File: src/rtl/awgn_stat_monitor.sv
// awgn_stat_monitor: windowed sum, energy, cross-correlation, extrema and outlier count over AWGN sample pairs
module awgn_stat_monitor #(
   parameter int          LOG2_N     = 10,
   parameter logic [15:0] OUTLIER_TH = 16'd8192
) (
   input  logic                     iClk,
   input  logic                     iRst,
   input  logic                     iStart,
   input  logic                     iValid,
   input  logic signed [15:0]       iAwgn1,
   input  logic signed [15:0]       iAwgn2,
   output logic                     oBusy,
   output logic                     oDone,
   output logic signed [LOG2_N+16:0] oSum,
   output logic [LOG2_N+31:0]       oSumSq,
   output logic signed [LOG2_N+31:0] oCorr,
   output logic signed [15:0]       oMax,
   output logic signed [15:0]       oMin,
   output logic [LOG2_N+1:0]        oOutliers
);
   localparam logic [16:0] TH17 = {1'b0, OUTLIER_TH};
   typedef enum logic [1:0] {IDLE, RUN, DRAIN} stateT;
   stateT state, stateNext;
   logic [LOG2_N-1:0] pairCnt;
   logic open, accept, finish;
   logic signed [31:0] xA, xB, prod;
   logic [30:0] sqA, sqB;
   logic [16:0] absA, absB;
   logic s1Vld;
   logic signed [15:0] s1A, s1B;
   logic [30:0] s1SqA, s1SqB;
   logic signed [31:0] s1Prod;
   logic [16:0] s1AbsA, s1AbsB;
   logic [16:0] pairSum;
   logic [31:0] pairSq;
   logic [1:0] pairOut;
   logic signed [15:0] pairHi, pairLo, newMax, newMin;
   logic signed [LOG2_N+16:0] accSum;
   logic [LOG2_N+31:0] accSq;
   logic signed [LOG2_N+31:0] accCorr;
   logic signed [15:0] accMax, accMin;
   logic [LOG2_N+1:0] accOut;
   assign open   = state == IDLE && iStart;
   assign accept = state == RUN && iValid;
   assign finish = state == DRAIN && !s1Vld;
   assign oBusy  = state != IDLE;
   always_ff @(posedge iClk or posedge iRst)
      if (iRst) state <= IDLE;
      else state <= stateNext;
   always_comb begin
      stateNext = state;
      stateNext = open ? RUN : (accept && &pairCnt) ? DRAIN : finish ? IDLE : state;
   end
   // low 31 bits of the sign-extended sample square exactly, since x^2 <= 2^30
   assign xA   = {{16{iAwgn1[15]}}, iAwgn1};
   assign xB   = {{16{iAwgn2[15]}}, iAwgn2};
   assign prod = xA * xB;
   assign sqA  = xA[30:0] * xA[30:0];
   assign sqB  = xB[30:0] * xB[30:0];
   assign absA = xA[31] ? -xA[16:0] : xA[16:0];
   assign absB = xB[31] ? -xB[16:0] : xB[16:0];
   always_ff @(posedge iClk or posedge iRst)
      if (iRst) begin
         s1Vld  <= 1'b0;
         s1A    <= '0;
         s1B    <= '0;
         s1SqA  <= '0;
         s1SqB  <= '0;
         s1Prod <= '0;
         s1AbsA <= '0;
         s1AbsB <= '0;
      end else begin
         s1Vld <= accept;
         if (accept) begin
            s1A    <= iAwgn1;
            s1B    <= iAwgn2;
            s1SqA  <= sqA;
            s1SqB  <= sqB;
            s1Prod <= prod;
            s1AbsA <= absA;
            s1AbsB <= absB;
         end
      end
   assign pairSum = {s1A[15], s1A} + {s1B[15], s1B};
   assign pairSq  = {1'b0, s1SqA} + {1'b0, s1SqB};
   assign pairOut = {1'b0, s1AbsA > TH17} + {1'b0, s1AbsB > TH17};
   assign pairHi  = s1A > s1B ? s1A : s1B;
   assign pairLo  = s1A < s1B ? s1A : s1B;
   assign newMax  = pairHi > accMax ? pairHi : accMax;
   assign newMin  = pairLo < accMin ? pairLo : accMin;
   always_ff @(posedge iClk or posedge iRst)
      if (iRst) begin
         pairCnt <= '0;
         accSum  <= '0;
         accSq   <= '0;
         accCorr <= '0;
         accMax  <= '0;
         accMin  <= '0;
         accOut  <= '0;
      end else if (open) begin
         pairCnt <= '0;
         accSum  <= '0;
         accSq   <= '0;
         accCorr <= '0;
         accMax  <= 16'sh8000;
         accMin  <= 16'sh7FFF;
         accOut  <= '0;
      end else begin
         if (accept) pairCnt <= pairCnt + LOG2_N'(1);
         if (s1Vld) begin
            accSum  <= accSum + {{LOG2_N{pairSum[16]}}, pairSum};
            accSq   <= accSq + {{LOG2_N{1'b0}}, pairSq};
            accCorr <= accCorr + {{LOG2_N{s1Prod[31]}}, s1Prod};
            accMax  <= newMax;
            accMin  <= newMin;
            accOut  <= accOut + {{LOG2_N{1'b0}}, pairOut};
         end
      end
   always_ff @(posedge iClk or posedge iRst)
      if (iRst) begin
         oDone     <= 1'b0;
         oSum      <= '0;
         oSumSq    <= '0;
         oCorr     <= '0;
         oMax      <= '0;
         oMin      <= '0;
         oOutliers <= '0;
      end else begin
         oDone <= finish;
         if (finish) begin
            oSum      <= accSum;
            oSumSq    <= accSq;
            oCorr     <= accCorr;
            oMax      <= accMax;
            oMin      <= accMin;
            oOutliers <= accOut;
         end
      end
endmodule

File: config.mk
export PLATFORM = asap7
export DESIGN_NAME = awgn_stat_monitor
export DESIGN_NICKNAME = d
export VERILOG_FILES = /design/src/rtl/awgn_stat_monitor.sv
export SDC_FILE = /design/constraint.sdc
export NUM_CORES = 2
export LEC_CHECK = 0
export ABC_AREA = 1
export BUFFER_PORTS_ARGS = -buffer_cell BUFx2_ASAP7_75t_R
export CAP_MARGIN = 40
export CORE_ASPECT_RATIO = 2
export CORE_UTILIZATION = 59
export CORNER = TC
export DETAILED_ROUTE_END_ITERATION = 8
export PLACE_DENSITY = 0.77
export RECOVER_POWER = 50
export SLEW_MARGIN = 15
export SYNTH_ARGS = -nofsm -noshare
export SYNTH_HDL_FRONTEND = slang
export SYNTH_SLANG_ARGS = --single-unit
File: constraint.sdc
# times in ps, capacitances in fF
create_clock -name iClk -period 2940 [get_ports iClk]
set_input_delay 294 -clock iClk [delete_from_list [all_inputs] [get_ports iClk]]
set_output_delay 294 -clock iClk [all_outputs]
set_load 1 [all_outputs]
==> flow_summary.json <==
{
  "status": "complete, but fails checks",
  "violations": "max-capacitance violations, max-slew violations",
  "finalNonFillerCells": 7846,
  "port_buffers": 192,
  "dp.cells": 7796,
  "finalClockSkew_ps": 11.15,
  "syn2layout_area_growth_pct": 5.772,
  "dieHeight_um": 54.90,
  "timing_hold_violations_final": 0,
  "clk_pin_slew_worst_paths_ps": 18,
  "numCtsBuffers": 24,
  "multi_input_area_um2": 558.8,
  "cts_tree": "done",
  "fin_crit_ps": 1256,
  "final_cell_mix": "INVx1, NOR2x1, XOR2x2",
  "synth_cells": 6884,
  "grt_pass1_vias": 55670,
  "cts_hold_buf": 0,
  "diodes": 0,
  "layout.nets": 7929,
  "reg2reg_depth": 21,
  "finalCritPeriodShare": 0.4272,
  "setup_viol": 0,
  "first_iter_violations": 1174,
  "post_drt_wl_per_cell_um": 2.401,
  "required_ps": 3008,
  "cts_root_buf": "BUFx16f",
  "synth-main-ff-cell": "DFFASRHQNx1",
  "ios": 193,
  "drive_gt1_frac": 0.2440,
  "cts.repair.resized": 0,
  "synth-seq-area-share": 0.2186,
  "final-max-slew-violation-count": 244,
  "route.detailed.drc": 0,
  "slew_headroom": -0.7697,
  "vias": 56370,
  "cp-start-kind": "primary input",
  "overflow": 0,
  "clk_latency_ps": 90,
  "dp_hpwl_mm": 15.36,
  "ys_warn_count": 1,
  "clock_path_buffers": 3,
  "start_util": 0.5938,
  "end_kind": "flip-flop",
  "worstMarginPinSlew_ps": 566.3,
  "grt_pass1_wl_mm": 29.01,
  "fin_hold_ws_ps": 56.00,
  "drt_wl_total_mm": 18.84,
  "gp_congestion": 0.6233,
  "syn_avg_cell_area_um2": 0.1199,
  "grtUsageTotal": 0.1453,
  "die_x_um": 28.45,
  "drv_cap": 2,
  "r2r_start": "s1A[0]",
  "reg2reg_slack_ps": 2079,
  "clock-sinks": 476,
  "synth.distinct_cells": 43,
  "min-delay-path-class": "flip-flop to flip-flop",
  "synth_area_um2": 825.6,
  "coreArea_mm2": 0.001390,
  "arrival_ps": 1324,
  "critPathSlowestCell": "FAx1",
  "cp_slowest_stage_delay_ps": 107,
  "vias_per_cell": 7.185,
  "grt_max_degree": 126,
  "critical_path.most_common_cell": "INVx1",
  "fill_cells": 7589,
  "cts_setup_buffers": 0,
  "h-tree-depth": 1,
  "dieArea_mm2": 0.001562,
  "rsz0062_at_grt": "false",
  "worstPathMaxFanout": 37,
  "critPathLaunch": "iAwgn2[2]",
  "synth-seq-cells": 476,
  "regArea_um2": 180.4,
  "path_class": "primary input to flip-flop",
  "max_clock_freq_mhz": 796.2,
  "crit_path_end": "s1Prod[30]",
  "placementRows": 195,
  "setup_slack_ps": 1684,
  "drtPass1Iterations": 5,
  "final_common_cell": "INVx1",
  "async_reset_ff_frac": 1.000,
  "fin_tns_setup_ps": 0,
  "ant_nets": 0,
  "post-place-ws_ps": 1595,
  "worstReg2RegEnd": "accMax[14]"
}
cell type report:
type | count | share of cell area
clock buffer | 31 | 0.01346
clock inverter | 13 | 0.002404
inverter | 1437 | 0.07215
multi-input combinational | 4662 | 0.6400
sequential | 476 | 0.2066
tap | 488 | 0.01630
tie | 477 | 0.02389
timing repair buffer | 262 | 0.02518
state kept, by name, indices dropped and copies added, names as in the netlist, 2 cells and up:
| signal | count |
|---|---|
| s1SqA | 29 |
| oSum | 27 |
| state | 2 |
| s1SqB | 29 |
| s1B | 16 |
| oOutliers | 12 |
| s1Prod | 32 |
| accSq | 42 |
| accSum | 27 |
| accOut | 12 |
| oMax | 16 |
| accMin | 16 |
| accCorr | 42 |
| s1A | 16 |
| s1AbsB | 15 |
| oSumSq | 42 |
| oCorr | 42 |
| s1AbsA | 15 |
| oMin | 16 |
| accMax | 16 |
| pairCnt | 10 |
worst max-delay path: cells and delay by family:
family	cells	cell delay (ps)
compound gates	4	158
xor+xnor	1	28
fa+ha+maj	4	316
buf+inv	8	247
simple gates	8	259
logic make-up after synthesis:
family,synth area share
AOI/OAI and AO/OA,0.1723
xor gates and xnor gates,0.1444
adders and majority gates,0.1420
buffers and inverters,0.1045
DFF,0.2186
other,0.00005298
and+or+nand+nor,0.2183
per-stage QoR:
stage / utilization / cell area (µm²)
floorplan: - / 846.4
global placement: 0.6164 / 856.9
detailed placement: 0.6177 / 858.8
CTS: 0.6277 / 872.7
global route: 0.6281 / 873.2
finish: 0.6281 / 873.2
how the worst min path moves through the flow:
stage	start	to	slack (ps)	cells after the start
after floorplan	accOut[0]	accOut[0]	54	1
after global placement	accOut[0]	accOut[0]	56	1
after detailed placement	accSum[1]	accSum[1]	56	1
after CTS	accSum[1]	accSum[1]	56	1
after global routing	accOut[0]	accOut[0]	58	1
final	accOut[0]	accOut[0]	56	1
synthesized netlist by cell type (57+ instances only):
cell,instances,area share
INVx1,1431,0.076
AND2x2,561,0.059
BUFx2,292,0.026
OA21x2,91,0.011
AOI21x1,181,0.026
AND3x1,93,0.0099
OAI22x1,57,0.010
AO32x1,129,0.018
XNOR2x2,121,0.024
OAI21x1,212,0.030
DFFASRHQNx1,476,0.22
NAND2x1,480,0.051
FAx1,553,0.14
XOR2x2,621,0.12
AO21x1,568,0.060
NOR2x1,696,0.074
layer usage:
layer  wire, µm  share of wire  track usage
M2         4838           0.26       0.2581
M3        11320           0.60       0.3666
M4         1574          0.084      0.01702
M5         1093          0.058      0.05225
M6            6        0.00032            0
M7            0              0            0
Power is not shown: default switching activity piles up to over one toggle a cycle in this logic, so the estimate is an artifact.
